File: src/rtl/tx_mux_pkg.sv
// tx_mux_pkg: shared definitions for the TX framing path.
//  - FSM state encodings (plain 3-bit constants so legacy users can compare them)
//  - clog2_min1: width helper that never returns 0 (a 1-entry index still needs 1 bit)
//  - bytes_of: payload bytes per word
//  - hdr_byte: header byte for a granted channel index
package tx_mux_pkg;

  localparam logic [2:0] ST_IDLE  = 3'd0;
  localparam logic [2:0] ST_GRANT = 3'd1;
  localparam logic [2:0] ST_HDR   = 3'd2;
  localparam logic [2:0] ST_DATA  = 3'd3;
  localparam logic [2:0] ST_CSUM  = 3'd4;
  localparam logic [2:0] ST_REL   = 3'd5;

  function automatic int clog2_min1(input int n);
    int r;
    r = 1;
    for (int i = 1; i < 31; i++)
      if ((1 << i) < n) r = i + 1;
    return r;
  endfunction

  function automatic int bytes_of(input int dw);
    return dw / 8;
  endfunction

  // Channel index zero-extended; callers pass at most 8 index bits (N_CH <= 256).
  function automatic logic [7:0] hdr_byte(input logic [7:0] idx);
    return idx;
  endfunction

endpackage

File: src/rtl/tx_arb.sv
// tx_arb: combinational request arbiter.
//  ARB_RR=0 : lowest set request index wins.
//  ARB_RR=1 : first set index strictly after ptr, wrapping (ptr = last winner).
// Ports:
//  req   in  N_CH   request vector
//  ptr   in  IDX_W  last granted index (round-robin only)
//  grant out N_CH   one-hot winner (0 when no request)
//  gidx  out IDX_W  winner index
//  any   out 1      at least one request present
module tx_arb #(
  parameter int N_CH   = 4,
  parameter int ARB_RR = 0,
  parameter int IDX_W  = 2
) (
  input  logic [N_CH-1:0]  req,
  input  logic [IDX_W-1:0] ptr,
  output logic [N_CH-1:0]  grant,
  output logic [IDX_W-1:0] gidx,
  output logic             any
);

  always_comb begin
    int j;
    j     = 0;
    grant = '0;
    gidx  = '0;
    any   = 1'b0;
    // Scan order starts just after ptr for round-robin; first hit wins.
    for (int i = 0; i < N_CH; i++) begin
      j = (ARB_RR != 0) ? ((int'(ptr) + 1 + i) % N_CH) : i;
      if (!any && req[j]) begin
        any      = 1'b1;
        grant[j] = 1'b1;
        gidx     = IDX_W'(j);
      end
    end
  end

endmodule

File: src/rtl/tx_mux_arb.sv
// tx_mux_arb: arbitrates N_CH word producers and serialises the granted word
// into the 8-bit TX FIFO as [header = channel index][data bytes MSB first]
// [checksum, optional]. Every byte waits on FIFO backpressure.
// Optional feature: define TX_MUX_ARB_CSUM_EN to append an XOR checksum byte
// (header ^ all data bytes) after the data; undefined builds have no checksum
// logic at all.
// Ports:
//  clk    in   system clock
//  rst    in   synchronous reset, active high (abandons any partial frame)
//  req    in   N_CH level requests
//  data   in   N_CH*DATA_W words, channel i at data[i*DATA_W +: DATA_W]
//  wfull  in   TX FIFO full
//  out    out  byte to FIFO (0 outside byte states)
//  winc   out  FIFO write strobe (= !wfull in byte states)
//  accept out  one-hot grant, GRANT through REL
//  busy   out  state != IDLE
module tx_mux_arb
  import tx_mux_pkg::*;
#(
  parameter int N_CH   = 4,
  parameter int DATA_W = 16,
  parameter int ARB_RR = 0
) (
  input  logic                     clk,
  input  logic                     rst,
  input  logic [N_CH-1:0]          req,
  input  logic [N_CH*DATA_W-1:0]   data,
  input  logic                     wfull,
  output logic [7:0]               out,
  output logic                     winc,
  output logic [N_CH-1:0]          accept,
  output logic                     busy
);

  localparam int BYTES = bytes_of(DATA_W);
  localparam int IDX_W = clog2_min1(N_CH);
  localparam int K_W   = clog2_min1(BYTES);

  logic [2:0]        state_q, state_d;
  logic [IDX_W-1:0]  g_q, g_d;
  logic [IDX_W-1:0]  ptr_q, ptr_d;
  logic [DATA_W-1:0] word_q, word_d;
  logic [K_W-1:0]    k_q, k_d;
  logic [N_CH-1:0]   accept_q, accept_d;
`ifdef TX_MUX_ARB_CSUM_EN
  logic [7:0]        csum_q, csum_d;
`endif

  logic [N_CH-1:0]  arb_grant;
  logic [IDX_W-1:0] arb_idx;
  logic             arb_any;

  tx_arb #(.N_CH(N_CH), .ARB_RR(ARB_RR), .IDX_W(IDX_W)) u_arb (
    .req   (req),
    .ptr   (ptr_q),
    .grant (arb_grant),
    .gidx  (arb_idx),
    .any   (arb_any)
  );

  assign accept = accept_q;
  assign busy   = (state_q != ST_IDLE);

  always_comb begin
    state_d  = state_q;
    g_d      = g_q;
    ptr_d    = ptr_q;
    word_d   = word_q;
    k_d      = k_q;
    accept_d = accept_q;
`ifdef TX_MUX_ARB_CSUM_EN
    csum_d   = csum_q;
`endif
    out      = 8'h00;
    winc     = 1'b0;
    case (state_q)
      ST_IDLE: if (arb_any) begin
        state_d  = ST_GRANT;
        g_d      = arb_idx;
        ptr_d    = arb_idx;
        accept_d = arb_grant;
      end
      ST_GRANT: begin
        word_d  = data[int'(g_q)*DATA_W +: DATA_W];
        k_d     = '0;
        state_d = ST_HDR;
      end
      ST_HDR: begin
        out  = hdr_byte(8'(g_q));
        winc = !wfull;
        if (!wfull) begin
          state_d = ST_DATA;
`ifdef TX_MUX_ARB_CSUM_EN
          csum_d  = hdr_byte(8'(g_q));
`endif
        end
      end
      ST_DATA: begin
        // Word is shifted left per written byte, so the MSB byte is always current.
        out  = word_q[DATA_W-1 -: 8];
        winc = !wfull;
        if (!wfull) begin
          word_d = word_q << 8;
          k_d    = k_q + K_W'(1);
`ifdef TX_MUX_ARB_CSUM_EN
          csum_d = csum_q ^ word_q[DATA_W-1 -: 8];
          if (k_q == K_W'(BYTES-1)) state_d = ST_CSUM;
`else
          if (k_q == K_W'(BYTES-1)) state_d = ST_REL;
`endif
        end
      end
`ifdef TX_MUX_ARB_CSUM_EN
      ST_CSUM: begin
        out  = csum_q;
        winc = !wfull;
        if (!wfull) state_d = ST_REL;
      end
`endif
      ST_REL: if (!req[g_q]) begin
        state_d  = ST_IDLE;
        accept_d = '0;
      end
      default: begin
        state_d  = ST_IDLE;
        accept_d = '0;
      end
    endcase
  end

  always_ff @(posedge clk) begin
    if (rst) begin
      state_q  <= ST_IDLE;
      g_q      <= '0;
      ptr_q    <= IDX_W'(N_CH-1);  // ch0 wins the first round-robin pass
      word_q   <= '0;
      k_q      <= '0;
      accept_q <= '0;
`ifdef TX_MUX_ARB_CSUM_EN
      csum_q   <= '0;
`endif
    end else begin
      state_q  <= state_d;
      g_q      <= g_d;
      ptr_q    <= ptr_d;
      word_q   <= word_d;
      k_q      <= k_d;
      accept_q <= accept_d;
`ifdef TX_MUX_ARB_CSUM_EN
      csum_q   <= csum_d;
`endif
    end
  end

endmodule

File: config.mk
export PLATFORM = asap7
export DESIGN_NAME = tx_mux_arb
export DESIGN_NICKNAME = d
export VERILOG_FILES = /design/src/rtl/tx_mux_pkg.sv /design/src/rtl/tx_arb.sv /design/src/rtl/tx_mux_arb.sv
export SDC_FILE = /design/constraint.sdc
export NUM_CORES = 1
export LEC_CHECK = 0
export BUFFER_PORTS_ARGS = -buffer_cell BUFx4_ASAP7_75t_R
export CORE_MARGIN = 2.5
export CORE_UTILIZATION = 46
export CORNER = BC
export CTS_CLUSTER_DIAMETER = 15
export DETAILED_ROUTE_END_ITERATION = 8
export GPL_TIMING_DRIVEN = 0
export PLACE_DENSITY = 0.81
export SLEW_MARGIN = 15
export SYNTH_ARGS = -nofsm -noshare
export SYNTH_HDL_FRONTEND = slang
export SYNTH_SLANG_ARGS = --single-unit
File: constraint.sdc
# times in ps, capacitances in fF
create_clock -name clk -period 160 [get_ports clk]
set_input_delay 32 -clock clk [delete_from_list [all_inputs] [get_ports clk]]
set_output_delay 32 -clock clk [all_outputs]
set_load 2 [all_outputs]
# Word-level counts from Yosys, hierarchy flattened

Cells that the tools add are included.

Add/sub/neg operators: 1
$lt $le $gt $ge: 1
Equal/unequal tests: 9
Shift operators: 1
Muxes and demuxes: 27
Bitwise logic cells: 1
Reduce and logical (&&, ||, !) cells: 16

Operators by type and width:

| operator           | number |
|---|---|
| $shiftx 64x7->16   | 1 |
| $pmux 16 s2        | 1 |
| $mux 16            | 1 |
| $pmux 8 s2         | 1 |
| $mux 3             | 5 |
| $pmux 3 s5         | 1 |
| $pmux 4 s3         | 1 |
| $mux 1             | 11 |
| $ne 2x2->1 const B | 5 |
| $mux 4             | 2 |
| $eq 3x2->1 const B | 2 |
| $reduce_and 5->1   | 1 |
| $logic_not 1->1    | 4 |
| $mux 2             | 2 |
| $reduce_and 2->1   | 2 |
| $eq 3x1->1 const B | 1 |
| $eq 3x3->1 const B | 1 |
| $logic_and 1x1->1  | 3 |
| $logic_not 3->1    | 1 |
| $lt 2x3->1 const B | 1 |
| $reduce_and 3->1   | 1 |
| $reduce_bool 3->1  | 1 |
| $reduce_or 3->1    | 1 |
| $bmux 1 s2         | 1 |
| other kinds (5)    | 5 |

Register bits: 26
Bits of input ports: 71
Output and inout port bits: 14
Logic and storage cells: 61

# Logic depth before layout (Yosys ltp)

Depth after elaboration: 12
Gate-level depth with buffers: 7
Depth with buffers taken out: 5

# Hierarchy

Synthesis repeated with hierarchy kept, for this count alone.

Cells, all modules: 290
Area, all modules: 31.974 µm²

By module, submodules not included:

| module     | instances | cells an instance | area each (µm²) | sequential area each (µm²) |
|---|---|---|---|---|
| tx_mux_arb | 1         | 279               | 30.924          | 8.165 |
| tx_arb     | 1         | 11                | 1.050           | 0.000 |

# Least setup slack after synthesis

Ideal clock, no wire load.

Path kind: register -> register
From: register state_q[2]
To: register word_q[13]
Arrival time: 160.7 ps
Slack: -15.7 ps
Cell stages (with the launch flop): 8
Clock period less this slack: 175.7 ps
Cell sequence: DFFHQNx1 INVx1 OR3x1 BUFx3 BUFx6f OAI21x1 OA211x2 OA21x2

Word-level cells in the longest chain between the ends: 3

Ends and longest elaborated chain:

| element                                                          | line              | text |
|---|---|---|
| start: declaration                                               | tx_mux_arb.sv:39  | `logic [2:0] state_q, state_d;` |
| start signal: assignment                                         | tx_mux_arb.sv:143 | `state_q <= state_d;` |
| $eq 3x2->1 or $eq 3x1->1 (tied branches)                         | tx_mux_arb.sv:76  | `case (state_q)` |
| $ne 2x2->1 (no source line) or $reduce_bool 2->1 (tied branches) | -                 |  |
| $reduce_and 2->1 (no source line)                                | -                 |  |
| end signal: assignment                                           | tx_mux_arb.sv:146 | `word_q <= word_d;` |
| end: declaration                                                 | tx_mux_arb.sv:42  | `logic [DATA_W-1:0] word_q, word_d;` |

Several ways; a longest one is shown, not always the timed one.
A chain may end at the register's enable or synchronous reset.

# Worst setup path in the final report

From: register state_q[0]
To: output port out[7]

Word-level cells in the longest chain between the ends: 2

Ends and longest elaborated chain:

| element          | line             | text |
|---|---|---|
| $eq 3x2->1       | tx_mux_arb.sv:76 |  |
| $pmux 8 s2 *     | tx_mux_arb.sv:76 |  |
| end: declaration | tx_mux_arb.sv:29 | `output logic [7:0] out,` |

Every way passes the cells marked *; elsewhere a longest branch is shown, timed or not.

==> flow_metrics.py <==
metrics = {
    "routing": {
        "drc": 0,
        "routed_wl_um": 860,
        "num_vias": 2731,
        "wl_per_cell_um": 1.96,
        "drt_iter0_drc": 45,
        "via_per_inst": 6.22,
        "ant_nets": 0,
        "dr.pass1.iters": 4,
    },
    "pwr": {
        "p_leak_nw": 32.2,
        "p_sw_mw": 0.743,
        "p_comb_share_pct": 70.5,
        "seqPwrFrac_pct": 24.0,
        "ir_drop_mv": 9.53,
        "power-per-cell-area_mw_per_mm2": 44900,
        "netSwitchingFraction_pct": 37.6,
        "clkPwrFrac_pct": 5.5,
        "intPower_mw": 1.23,
    },
    "global_route": {
        "overflow": 0,
        "grt_pass1_vias": 2595,
        "track_usage_pct": 5.88,
        "grt_max_degree": 16,
        "grt_first_pass_wirelength_mm": 1.28,
    },
    "setup_path": {
        "rr_startpoint": "state_q[0]",
        "cpMostUsedCell": "BUFx6f",
        "reg2reg_slack_ps": -35,
        "end_kind": "output port",
        "reg2reg_depth": 9,
        "setup.worst_path.class": "flop to output port",
        "required_ps": 128,
        "cpPeakStageDelay_ps": 43,
        "cp_cell_sequence": "BUFx6f -> OR3x2 -> BUFx12f -> NOR2x2 -> BUFx6f",
        "crit_family": "buffers and inverters",
        "path_buf_inv": 3,
        "crit_arrival_ps": 170,
        "start_kind": "flop",
        "reg2reg_to": "word_q[11]",
        "cp_slowest_cell": "DFFHQNx1",
        "critical_path.max_fanout": 7,
    },
    "clocking": {
        "ctsLongestPathBuffers": 2,
        "clk_latency_ps": 38,
        "root_buffer": "BUFx2",
        "cts_tree": "built",
        "clkTransAtPathRegs_ps": 36,
        "cts_hold_buf": 0,
        "cts_inserted_buffers": 3,
        "htree_levels": 1,
        "cts_sinks": 26,
    },
    "die": {
        "design.die.area_sq_um": 170,
        "start_util_pct": 47.6,
        "coreArea_sq_um": 62.6,
        "ios": 85,
        "die_h_um": 13.1,
        "fp-row-count": 29,
        "die_x_um": 13.1,
    },
    "min_path": {
        "holdPathStages": 2,
        "worstHoldStart": "rst",
        "hold_path_class": "primary input to flop",
        "hold_path_end": "state_q[1]",
    },
    "sta": {
        "slew_headroom_pct": 83.3,
        "finalSetupTns_ps": -914,
        "tightestPinTransition_ps": 53.5,
        "final_max_slew_viol_count": 0,
        "rsz0062_at_grt": "true",
        "fmax_mhz": 4950,
        "min_period_ps": 202,
        "finClkSkew_ps": 4.50,
        "hold_viol": 0,
        "fin_crit_sh_pct": 126,
        "setup_ws_ps": -42.2,
        "setup_viol_count_final": 33,
    },
    "synthesis": {
        "ys_seq_elements": 26,
        "synth.area.top_cells": "DFFHQNx1, OA211x2, NOR2x1",
        "ys.flop_type": "DFFHQNx1",
        "yosys.area.top_type": "DFFHQNx1",
        "synth_seq_area_share_pct": 25.4,
        "synth_area_per_cell_sq_um": 0.110,
        "synthCells": 272,
        "synth_commonest_cells": "INVx1, OA211x2, NOR2x1",
        "syn-num-nets": 343,
        "yosys_warnings": 1,
        "async_reset_ff_share_pct": 0,
        "yosysUniqueCellTypes": 25,
        "synth_area_sq_um": 29.8,
        "yosysTopAreaCellShare_pct": 25.4,
    },
    "final_layout": {
        "nNetsFinal": 453,
        "layout.area.seq_sq_um": 7.61,
        "drive_gt1_share_pct": 61.7,
        "area_delta_synth_final_pct": 47.6,
        "multi_input_area_sq_um": 19.1,
        "num-fill-cells": 348,
        "num_antenna_cells": 0,
    },
    "placement": {
        "portBuffers": 83,
        "dpl_worst_slack_ps": -25.6,
        "hpwlAfterDp_um": 677,
        "gp_congestion": 0.535,
    },
    "status": {
        "outcome": "complete, but fails checks",
        "violations": "negative setup slack",
    },
    "run": {
        "cap_violations": 0,
    },
}
-- per-layer routing --
| layer | wire [um] | GRT usage [%] |
|---|---|---|
| M7 | 0 | 0 |
| M6 | 0 | 0 |
| M2 | 288 | 11.1 |
| M3 | 360 | 11.0 |
| M4 | 112 | 3.25 |
| M5 | 98 | 3.60 |
-- metrics by stage --
stage / total power [mW] / hold slack [ps] / cell area (sq um) / instances / utilization (%)
after floorplan: 1.45 / 45.0 / 30.1 / 272 / -
after global placement: 1.64 / 47.8 / 40.2 / 413 / 64.3
after detailed placement: 1.65 / 48.6 / 40.2 / 413 / 64.3
after CTS: 1.92 / 7.36 / 43.1 / 436 / 68.8
after global routing: 2.04 / 9.14 / 44.0 / 439 / 70.3
final: 1.98 / 7.85 / 44.0 / 439 / 70.3
-- power groups by stage --
stage               Sequential (mW)  Combinational, mW  Clock (mW)
finish                        0.475               1.39       0.108
global route                  0.480               1.44       0.114
CTS                           0.465               1.35       0.109
detailed placement            0.482               1.17           0
global placement              0.481               1.16           0
floorplan                     0.476              0.979           0
-- sequential cells by signal (all words and copies together) (netlist names) --
register and cells:
g_q 2, state_q 3, accept 4, k_q 1
word_q 16
-- worst max path at each step --
| stage | slack, ps | cells past startpoint | end | startpoint |
|---|---|---|---|---|
| global placement | -24 | 6 | out[7] | state_q[2] |
| floorplan | -11 | 7 | word_q[13] | state_q[2] |
| global route | -47 | 5 | out[2] | state_q[0] |
| finish | -42 | 5 | out[7] | state_q[0] |
| detailed placement | -26 | 6 | out[7] | state_q[2] |
| CTS | -44 | 6 | out[7] | state_q[0] |
-- timing repair --
item / in CTS / in global routing
gates cloned: 4 / 0
setup buffers: 16 / 4
setup endpoints to repair: 33 / 34
hold endpoints to repair: 0 / 0
gates resized for setup: 38 / 21
pin swaps: 10 / 4
-- cell families (layout without fill, tap and decap cells) --
group                  after synthesis  in the layout  synth area share, %
AO/OA/AOI/OAI                       96             96                 35.1
AND/OR/NAND/NOR                     92             92                 27.1
buffers and inverters               58            167                 12.4
flip-flops                          26             26                 25.4
-- cells in the final DEF (no fill, tap or decap), drive strengths merged --
cell type  Yosys  routed
OAI21         10      10
OA21          21      21
OA31           1       1
OR2           10      10
INV           40      41
AO221          1       1
OR3            5       5
DFFHQN        26      26
BUF           18     126
NAND2         23      23
AND4           1       1
OR4            2       2
AOI21          2       2
OA211         38      38
AND3           3       3
AO21          21      21
OAI22          1       1
AO22           1       1
AND2          21      21
NOR2          27      27
-- worst reg2reg max path, stage by stage, from the launching register on --
cell	delay (ps)
DFFHQNx1	44
BUFx6f	15
BUFx4f	14
INVx6	6
BUFx6f	13
OA211x2	37
BUFx3	22
OA21x2	14
OAI21x1	5
OA211x2	20
-- cell type report --
class                   instances  area share, %
clock inverters                 1          0.166
well taps                      58           3.84
multi-input cells             188           43.3
repair buffers                107           25.9
clock buffers                   3          0.497
inverters                      40           4.27
plain buffers                  16           4.67
flip-flops and latches         26           17.3
No activity file was read; power rests on OpenSTA's default activity.
